`config.mk`:
```
export PLATFORM = ihp-sg13g2
export DESIGN_NAME = multi_phase_sig_control
export DESIGN_NICKNAME = d
export VERILOG_FILES = /design/src/rtl/multi_phase_sig_control.sv
export SDC_FILE = /design/constraint.sdc
export NUM_CORES = 1
export LEC_CHECK = 0
export ABC_AREA = 1
export BUFFER_PORTS_ARGS = -buffer_cell sg13g2_buf_2
export CELL_PAD_IN_SITES_DETAIL_PLACEMENT = 1
export CELL_PAD_IN_SITES_GLOBAL_PLACEMENT = 1
export CORE_AREA = 17 17 80 83
export CTS_CLUSTER_DIAMETER = 40
export CTS_CLUSTER_SIZE = 7
export DETAILED_ROUTE_END_ITERATION = 10
export DIE_AREA = 0 0 97 100
export PLACE_DENSITY = 0.83
export SYNTH_ARGS = -nofsm -noshare
export SYNTH_HDL_FRONTEND = slang
export SYNTH_SLANG_ARGS = --single-unit
```
`constraint.sdc`:
```
create_clock -name clk -period 1.8 [get_ports clk]
set_input_delay 0.36 -clock clk [delete_from_list [all_inputs] [get_ports clk]]
set_output_delay 0.36 -clock clk [all_outputs]
set_load 0.01 [all_outputs]
```
`src/rtl/multi_phase_sig_control.sv`:
```
// Sensor-actuated multi-phase traffic signal controller with yellow/all-red/min/max green timing.
// Optional pedestrian walk service is compiled in when PED_WALK_EN is defined.
module multi_phase_sig_control #(
    parameter int unsigned NUM_PH   = 2,
    parameter int unsigned TW       = 8,
    parameter int unsigned Y_CYC    = 3,
    parameter int unsigned R_CYC    = 2,
    parameter int unsigned MIN_G    = 4,
    parameter int unsigned MAX_G    = 20,
`ifdef PED_WALK_EN
    parameter int unsigned WALK_CYC = 6,
`endif
    localparam int unsigned PW      = (NUM_PH > 1) ? $clog2(NUM_PH) : 1
) (
    input  logic                clk,
    input  logic                clr,
    input  logic [NUM_PH-1:0]   demand,
`ifdef PED_WALK_EN
    input  logic [NUM_PH-1:0]   ped_req,
    output logic [NUM_PH-1:0]   walk,
`endif
    output logic [2*NUM_PH-1:0] sig,
    output logic [PW-1:0]       act_ph,
    output logic [1:0]          st
);

    localparam logic [1:0] S_GREEN  = 2'd0;
    localparam logic [1:0] S_YELLOW = 2'd1;
    localparam logic [1:0] S_ALLRED = 2'd2;

    localparam logic [1:0] L_RED = 2'd0;
    localparam logic [1:0] L_YEL = 2'd1;
    localparam logic [1:0] L_GRN = 2'd2;

    localparam logic [TW-1:0] T_SAT  = '1;
    localparam logic [TW-1:0] T_MING = TW'(MIN_G - 1);
    localparam logic [TW-1:0] T_MAXG = TW'(MAX_G - 1);
    localparam logic [TW-1:0] T_Y    = TW'(Y_CYC - 1);
    localparam logic [TW-1:0] T_R    = TW'(R_CYC - 1);
    localparam logic [2*NUM_PH-1:0] SIG_RST = (2*NUM_PH)'(L_GRN);
`ifdef PED_WALK_EN
    localparam logic [TW-1:0] T_WALK = TW'(WALK_CYC - 1);
    localparam logic [TW-1:0] T_WMIN = TW'(((WALK_CYC > MIN_G) ? WALK_CYC : MIN_G) - 1);
`endif

    logic [1:0]          st_q, st_d;
    logic [PW-1:0]       act_ph_q, act_ph_d;
    logic [PW-1:0]       nxt_ph_q, nxt_ph_d;
    logic [TW-1:0]       timer_q, timer_d;
    logic [2*NUM_PH-1:0] sig_q, sig_d;
`ifdef PED_WALK_EN
    logic [NUM_PH-1:0]   pend_q, pend_d;
    logic [NUM_PH-1:0]   walk_q, walk_d;
    logic                walk_g_q, walk_g_d;
`endif

    logic [NUM_PH-1:0] eff, rival;
    logic              other_req, g_exit, rr_found;
    logic [PW-1:0]     rr_ph, cand;
    logic [TW-1:0]     min_thr;

    // The rest phase is implicitly requested whenever another phase holds right-of-way.
    always_comb begin
        eff = demand;
`ifdef PED_WALK_EN
        eff = demand | pend_q;
`endif
        if (act_ph_q != '0) eff[0] = 1'b1;
        rival = eff;
        rival[act_ph_q] = 1'b0;
        other_req = |rival;

        rr_ph    = act_ph_q;
        rr_found = 1'b0;
        cand     = '0;
        for (int unsigned i = 1; i < NUM_PH; i++) begin
            cand = PW'((32'(act_ph_q) + i) % NUM_PH);
            if (!rr_found && eff[cand]) begin
                rr_ph    = cand;
                rr_found = 1'b1;
            end
        end

        min_thr = T_MING;
`ifdef PED_WALK_EN
        if (walk_g_q) min_thr = T_WMIN;
`endif
        g_exit = other_req && (timer_q >= min_thr) && (!eff[act_ph_q] || (timer_q >= T_MAXG));
    end

    always_comb begin
        st_d     = st_q;
        act_ph_d = act_ph_q;
        nxt_ph_d = nxt_ph_q;
        timer_d  = (timer_q == T_SAT) ? timer_q : timer_q + 1'b1;
`ifdef PED_WALK_EN
        pend_d   = pend_q | ped_req;
        walk_d   = walk_q;
        walk_g_d = walk_g_q;
        if (st_q == S_GREEN && timer_q == T_WALK) walk_d = '0;
`endif
        case (st_q)
            S_GREEN: begin
                if (g_exit) begin
                    st_d     = S_YELLOW;
                    timer_d  = '0;
                    nxt_ph_d = rr_ph;
                end
            end
            S_YELLOW: begin
                if (timer_q == T_Y) begin
                    st_d    = S_ALLRED;
                    timer_d = '0;
                end
            end
            S_ALLRED: begin
                if (timer_q == T_R) begin
                    st_d     = S_GREEN;
                    timer_d  = '0;
                    act_ph_d = nxt_ph_q;
`ifdef PED_WALK_EN
                    // Entry consumes the pending request; a same-edge request re-arms it.
                    walk_d           = '0;
                    walk_d[nxt_ph_q] = pend_q[nxt_ph_q];
                    walk_g_d         = pend_q[nxt_ph_q];
                    pend_d[nxt_ph_q] = ped_req[nxt_ph_q];
`endif
                end
            end
            default: begin
                st_d    = S_GREEN;
                timer_d = '0;
            end
        endcase

        sig_d = '0;
        for (int unsigned p = 0; p < NUM_PH; p++) begin
            sig_d[2*p +: 2] = L_RED;
            if (act_ph_d == PW'(p)) begin
                if (st_d == S_GREEN)       sig_d[2*p +: 2] = L_GRN;
                else if (st_d == S_YELLOW) sig_d[2*p +: 2] = L_YEL;
            end
        end
    end

    always_ff @(posedge clk) begin
        if (clr) begin
            st_q     <= S_GREEN;
            act_ph_q <= '0;
            nxt_ph_q <= '0;
            timer_q  <= '0;
            sig_q    <= SIG_RST;
`ifdef PED_WALK_EN
            pend_q   <= '0;
            walk_q   <= '0;
            walk_g_q <= 1'b0;
`endif
        end else begin
            st_q     <= st_d;
            act_ph_q <= act_ph_d;
            nxt_ph_q <= nxt_ph_d;
            timer_q  <= timer_d;
            sig_q    <= sig_d;
`ifdef PED_WALK_EN
            pend_q   <= pend_d;
            walk_q   <= walk_d;
            walk_g_q <= walk_g_d;
`endif
        end
    end

    assign sig    = sig_q;
    assign act_ph = act_ph_q;
    assign st     = st_q;
`ifdef PED_WALK_EN
    assign walk   = walk_q;
`endif

endmodule

```
==> results.toml, run 1 <==
[outcome]
run_status = "completed"

[clocking]
holdBufCountCts = 0
cts_tree = "done"
htreeDepth = 2
clkTransAtPathRegs_ns = 0.06
cts_sinks = 16
cts.repair.resized = 0
cts_root_buf = "buf_2"
numCtsBuffers = 5
cts_setup_buffers = 0
cts_max_path_buffers = 2
clk_latency_ns = 0.19

[critical_path]
r2r_start = "timer_q[0]"
critPathCaptureType = "register"
critical_path_class = "register to register"
r2r_slack_ns = 0.58
cp-start-kind = "register"
critPathMaxFanout = 6
arrival_ns = 1.27
reg2regPathDepth = 6
required_ns = 1.86
worstReg2RegEnd = "timer_q[4]"

[detailed_routing]
drc_errors = 0
drtAntennaViolNets = 0
routed_via_density = 5.071
vias = 715
wire_per_inst_um = 18.81
drt-initial-drc-count = 48
drtPass1Iterations = 4
totalWireLength_um = 2652

[grt]
grt_pass1_vias = 763
grt_pass1_wl_um = 4456
antenna_found_initial = 0
grt_max_degree = 7
gr-total-overflow = 0
grtUsageTotal_pct = 4.524

[die]
die_area_sq_um = 9700
initial_core_util_pct = 40.48
n_tap_cell = 0
core_area_sq_um = 3774
num_rows = 16
die_h_um = 100
ios = 11
die_w_um = 97

[sta]
drv_fanout = 0
finalSetupViolations = 0
fin_crit_ns = 1.218
fin_tns_setup_ns = 0
drv_slew = 0
relSlewSlack_pct = 90.22
post-route-period-util_pct = 67.64
whs_ns = 0.3140
worst_pin_slew_ns = 0.2452
finalClockSkew_ns = 0.008930
rsz0062_at_grt = "false"
timing.fmax_mhz = 821.3
hold_violations = 0

[power_and_ir_drop]
power_density_nw_per_um2 = 387.3
p_leak_uw = 0.1136
total_power_uw = 686.5
ir_drop_v = 0.001827

[worst_hold_path]
min_path_cells = 2
min-delay-start = "nxt_ph_q"
worstHoldEndpoint = "nxt_ph_q"
hold_class = "register to register"

[logic_synthesis]
yosysTopAreaCell = "dfrbpq_1"
seq_area_frac_synth_pct = 51.31
syn_area_per_cell_sq_um = 13.76
synth_area_sq_um = 1528
ys_warn_count = 1
synth_area_leaders = "dfrbpq_1, nand2_1, nor2_1"
synth_top_cell_area_share_pct = 51.31
ys_seq_elements = 16
synthCells = 111
yosysUniqueCellTypes = 16

[finish]
drive_above_1_share_pct = 12.06
diodes = 0
final_cell_mix = "nand2_1, nor2_1, dfrbpq_1, tiehi"
nets = 147
final_common_cell = "nand2_1"
areaGrowthSynthToFinish_pct = 16.03
fillers = 295

[job]
cap_viol_max_count = 0

[placement]
hpwlAfterDp_um = 2190
io_buffers = 10
gp_congestion = 0.4772
[how the worst max path moves through the flow]
stage	startpoint	to	slack [ns]	cells past startpoint
after floorplan	demand[1]	timer_q[2]	0.82	5
after global placement	demand[1]	timer_q[6]	0.65	6
after detailed placement	demand[1]	timer_q[2]	0.58	6
after CTS	timer_q[0]	timer_q[4]	0.58	6
after global routing	timer_q[1]	timer_q[4]	0.41	6
final	timer_q[0]	timer_q[4]	0.58	6
[where the power goes]
| group | switching, uW | internal (uW) |
|---|---|---|
| clock | 78.3 | 54.9 |
| sequential | 6.26 | 494 |
| combinational | 33.5 | 19.9 |
| total | 118 | 568 |
[cell type report]
type                       count  area, sq um  area share (%)
clock buffer                   5        45.36           2.559
inverter                      15        81.65           4.606
sequential                    16        783.8           44.22
multi-input combinational     79        655.0           36.95
tie                           16        116.1           6.551
timing repair buffer          10        90.72           5.118
[flip-flops by register name, indices dropped and copies added, names as in the netlist]
name      count
sig           4
st            2
nxt_ph_q      1
act_ph        1
timer_q       8
[stage by stage]
step | util (%) | std cells | instance area, sq um | setup slack (ns)
after floorplan | - | 126 | 1637 | 0.8155
after global routing | 46.97 | 141 | 1773 | 0.4076
after detailed placement | 45.77 | 136 | 1727 | 0.5753
final | 46.97 | 141 | 1773 | 0.5825
after global placement | 45.77 | 136 | 1727 | 0.6545
after CTS | 46.97 | 141 | 1773 | 0.5847
[Yosys cell counts]
master / instances
nand2b_1: 3
nor2_1: 21
nand2_1: 24
inv_1: 15
nand3_1: 5
a21oi_1: 10
nor2_2: 1
nor2b_1: 4
dfrbpq_1: 16
nand4_1: 2
or2_1: 1
nor3_1: 1
nand3b_1: 2
tiehi: 1
o21ai_1: 4
nor3_2: 1
[cell families after synthesis]
group	after synthesis	share of synthesized area, %
AND/OR/NAND/NOR	65	34.56
flip-flops	16	51.31
buffers and inverters	15	5.344
AO/OA/AOI/OAI	14	8.314
other	1	0.4751
[per-layer routing]
metal	vias to the layer above	GRT usage [%]	routed length, um
Metal1	406	-	-
Metal5	-	0	0
Metal3	10	6.532	1021
Metal2	299	12.47	1589
Metal4	0	0	41
[critical path: stages (launching register included)]
cell      delay [ns]
dfrbpq_1        0.22
nand3_1         0.18
nor2_2          0.11
nand3_1         0.17
nor3_2          0.24
a21oi_1         0.09
nor2_1          0.07
(Power assumes the default switching activity.)
==> run 2: changes to the inputs <==
==> constraint.sdc (replaced) <==
create_clock -name clk -period 1.2 [get_ports clk]
set_input_delay 0.24 -clock clk [delete_from_list [all_inputs] [get_ports clk]]
set_output_delay 0.24 -clock clk [all_outputs]
set_load 0.01 [all_outputs]
==> results.toml, run 2 (synthesized netlist as in run 1, its figures left out) <==
[detailed_routing]
drtAntennaViolNets = 0
drt-initial-drc-count = 67
drc_errors = 0
totalWireLength_um = 2806
routed_via_density = 5.212
dr_wl_metal3_um = 1041
wl_metal4_um = 150
wire_per_inst_um = 19.22
drtPass1Iterations = 4
vias = 761
metal2_length_um = 1613

[sta]
post-route-period-util_pct = 92.12
drv_slew = 0
finalSetupViolations = 0
rsz0062_at_grt = "true"
worst_pin_slew_ns = 0.2107
timing.fmax_mhz = 904.7
fin_crit_ns = 1.105
drv_fanout = 0
finalClockSkew_ns = 0.005069
hold_violations = 0
fin_tns_setup_ns = 0
whs_ns = 0.2005
relSlewSlack_pct = 91.60

[finish]
largest_register_ffs = 8
seq_area_sq_um = 789.3
fin_area_sq_um = 1825
diodes = 0
drive_above_1_share_pct = 15.75
final_common_cell = "nand2_1"
final_cell_mix = "nand2_1, nor2_1, tiehi"
regMostFlops = "timer_q"
areaGrowthSynthToFinish_pct = 19.48
fillers = 287
multi_input_area_sq_um = 665.9
nets = 152
fin_util_pct = 48.37

[grt]
antenna_found_initial = 0
grt_max_degree = 7
gr-total-overflow = 0
grt_pass1_vias = 814
grt_pass1_wl_um = 4687
grtUsageTotal_pct = 4.613

[critical_path]
critPathTopFamily = "simple AND/OR/NAND/NOR gates"
critPathCaptureType = "register"
cp-start-kind = "register"
required_ns = 1.26
crit_chain = "nand3_1, nor2_2, nand3_1, nor3_2, o21ai_1, nor2_1"
path_buf_inv = 0
worst_path_largest_cell_delay_ns = 0.22
arrival_ns = 1.17
critPathSlowestCell = "nor3_2"
cpMostUsedCell = "nand3_1"
critical_path_class = "register to register"
critPathMaxFanout = 6

[clocking]
holdBufCountCts = 0
numCtsBuffers = 5
clk_latency_ns = 0.18
cts_sinks = 16
cts_root_buf = "buf_2"
cts_tree = "done"
clkTransAtPathRegs_ns = 0.05
htreeDepth = 2
cts_max_path_buffers = 2

[placement]
hpwlAfterDp_um = 2285
gp_congestion = 0.4846
io_buffers = 10
placed_cell_area_sq_um = 1749

[power_and_ir_drop]
power_density_nw_per_um2 = 565.1
p_leak_uw = 0.1123
ir_drop_v = 0.005268

[die]
ios = 11
die_area_sq_um = 9700
n_tap_cell = 0
core_area_sq_um = 3774
die_h_um = 100
initial_core_util_pct = 40.48
num_rows = 16
die_w_um = 97

[worst_hold_path]
hold_class = "input pin to register"

[outcome]
run_status = "completed"

[job]
cap_viol_max_count = 0
==> run 2: worst paths after layout <==
| path | cells past startpoint | to | from | slack, ns |
|---|---|---|---|---|
| min | 2 | st[0] | clr | 0.20 |
| max reg2reg | 6 | timer_q[0] | timer_q[0] | 0.09 |
| max | 6 | timer_q[0] | timer_q[0] | 0.09 |
| min reg2reg | 2 | nxt_ph_q | nxt_ph_q | 0.31 |
==> run 2: power by group <==
group / switching [uW] / internal (uW)
logic: 52.4 / 31.9
registers: 8.60 / 744
clock network: 113 / 82.3
total: 174 / 858
==> run 2: through the flow <==
step | setup slack, ns | total power (uW) | instances
5_1_grt | -0.03397 | 1078 | 146
6_report | 0.09461 | 1031 | 146
2_1_floorplan | 0.2403 | 815.3 | 126
3_3_place_gp | 0.08994 | 837.8 | 139
3_5_place_dp | 0.07718 | 839.1 | 139
4_1_cts | 0.06646 | 1034 | 144
==> run 2: area by class of cell <==
type                       instances  share of cell area, %
inverter                          15                  4.473
sequential                        16                  43.24
clock buffer                       5                  2.485
tie                               16                  6.362
timing repair buffer              15                  6.958
multi-input combinational         79                  36.48
==> run 2: repair_timing <==
action,4_1_cts,5_1_grt
setup buffers,0,3
resized for setup,0,6
endpoints found under the setup margin,0,13
==> run 2: layer usage <==
metal	global-route usage, %	vias up	part of all wire, %
Metal4	0.2131	0	5.3
Metal5	0	-	0
Metal3	6.457	18	37
Metal2	12.79	328	57
Metal1	-	415	-
==> run 2: worst reg2reg max path, stage by stage (launching register included) <==
cell,delay [ns]
dfrbpq_2,0.20
nand3_1,0.13
nor2_2,0.12
nand3_1,0.15
nor3_2,0.22
o21ai_1,0.11
nor2_1,0.06
==> run 3: changes to the inputs <==
--- a/config.mk
+++ b/config.mk
@@ -6,7 +6,6 @@
 export NUM_CORES = 1
 export LEC_CHECK = 0
 export ABC_AREA = 1
-export BUFFER_PORTS_ARGS = -buffer_cell sg13g2_buf_2
 export CELL_PAD_IN_SITES_DETAIL_PLACEMENT = 1
 export CELL_PAD_IN_SITES_GLOBAL_PLACEMENT = 1
 export CORE_AREA = 17 17 80 83
@@ -14,7 +13,10 @@
 export CTS_CLUSTER_SIZE = 7
 export DETAILED_ROUTE_END_ITERATION = 10
 export DIE_AREA = 0 0 97 100
-export PLACE_DENSITY = 0.83
+export DONT_BUFFER_PORTS = 1
+export GPL_ROUTABILITY_DRIVEN = 0
+export HOLD_SLACK_MARGIN = 0.03
+export PLACE_DENSITY = 0.79
 export SYNTH_ARGS = -nofsm -noshare
 export SYNTH_HDL_FRONTEND = slang
 export SYNTH_SLANG_ARGS = --single-unit
==> results.toml, run 3 (synthesized netlist as in run 1, its figures left out) <==
[critical_path]
arrival_ns = 1.18
cp-start-kind = "register"
required_ns = 1.27
critical_path_class = "register to register"
critPathCaptureType = "register"
critPathMaxFanout = 3

[detailed_routing]
wire_per_inst_um = 19.12
totalWireLength_um = 2658
drtPass1Iterations = 4
metal2_length_um = 1542
drtAntennaViolNets = 0
wl_metal4_um = 15
drc_errors = 0
top_layer_used = "Metal4"
dr_wl_metal3_um = 1101
routed_via_density = 5.101
drt-initial-drc-count = 48
vias = 709

[clocking]
cts_max_path_buffers = 2
cts_sinks = 16
cts_tree = "done"
htreeDepth = 2
clk_latency_ns = 0.18
clkTransAtPathRegs_ns = 0.05
holdBufCountCts = 0
cts_root_buf = "buf_2"
numCtsBuffers = 5

[placement]
io_buffers = 0
hpwlAfterDp_um = 2181
dp_cells = 129
placed_cell_area_sq_um = 1658

[finish]
multi_input_area_sq_um = 676.8
seq_area_sq_um = 787.5
diodes = 0
largest_register_ffs = 8
final_common_cell = "nand2_1"
final_cell_mix = "nand2_1, nor2_1, tiehi"
fillers = 292
fin_area_sq_um = 1784
nets = 145
drive_above_1_share_pct = 12.23
final_cells = 139
areaGrowthSynthToFinish_pct = 16.75
regMostFlops = "timer_q"

[sta]
fin_tns_setup_ns = 0
relSlewSlack_pct = 92.65
post-route-period-util_pct = 92.41
worst_pin_slew_ns = 0.1842
timing.fmax_mhz = 901.8
hold_violations = 0
drv_fanout = 0
finalSetupViolations = 0
finalClockSkew_ns = 0.004075
whs_ns = 0.1210
fin_crit_ns = 1.109
drv_slew = 0

[die]
die_w_um = 97
n_tap_cell = 0
core_area_sq_um = 3774
die_h_um = 100
num_rows = 16
initial_core_util_pct = 40.48
die_area_sq_um = 9700
ios = 11

[outcome]
run_status = "completed"

[job]
cap_viol_max_count = 0

[power_and_ir_drop]
p_leak_uw = 0.1144
power_density_nw_per_um2 = 572.1
ir_drop_v = 0.002815

[grt]
grt_max_degree = 7
grtUsageTotal_pct = 4.424
grt_pass1_vias = 729
gr-total-overflow = 0
grt_pass1_wl_um = 4420
antenna_found_initial = 0

[worst_hold_path]
hold_class = "input pin to register"
[run 3: worst max-delay path: stages, from the launching register on]
cell and delay (ns):
dfrbpq_1 0.21, nand3_1 0.17, nor2_2 0.11, nand3_1 0.14, buf_2 0.12, nor2_1 0.06, inv_1 0.05, o21ai_1 0.09
nor2_1 0.04
[run 3: area by class of cell]
class	instances	share of cell area, %
Multi-Input combinational cell	79	37.94
Inverter	15	4.578
Tie cell	16	6.511
Clock buffer	5	2.543
Timing Repair Buffer	8	4.273
Sequential cell	16	44.15
[run 3: metrics by stage]
stage,setup WS [ns],power (uW),util [%]
finish,0.09105,1020,47.26
global route,-0.02171,1060,47.26
CTS,0.02953,1022,45.14
detailed placement,0.07910,832.3,43.94
global placement,0.1269,829.6,43.94
floorplan,0.2403,815.3,-
[run 3: what timing repair did]
action | in CTS | in global routing
endpoints found under the setup margin | 0 | 13
setup buffers | 0 | 5
gates resized for setup | 0 | 9
[run 3: routing by layer]
metal | vias to the layer above | GRT usage (%)
Metal1 | 403 | -
Metal2 | 298 | 11.83
Metal3 | 8 | 6.646
Metal4 | 0 | 0
Metal5 | - | 0
[run 3: final timing paths]
check,to,from,depth (start not counted),slack (ns)
setup reg to reg,timer_q[6],timer_q[2],8,0.09
setup / recovery,timer_q[6],timer_q[2],8,0.09
hold / removal,st[0],clr,1,0.12
hold reg to reg,nxt_ph_q,nxt_ph_q,2,0.33
[run 3: power by group]
part | switching, uW | internal [uW]
registers | 13.2 | 744
logic | 47.1 | 27.2
clock network | 107 | 82.1
total | 167 | 853
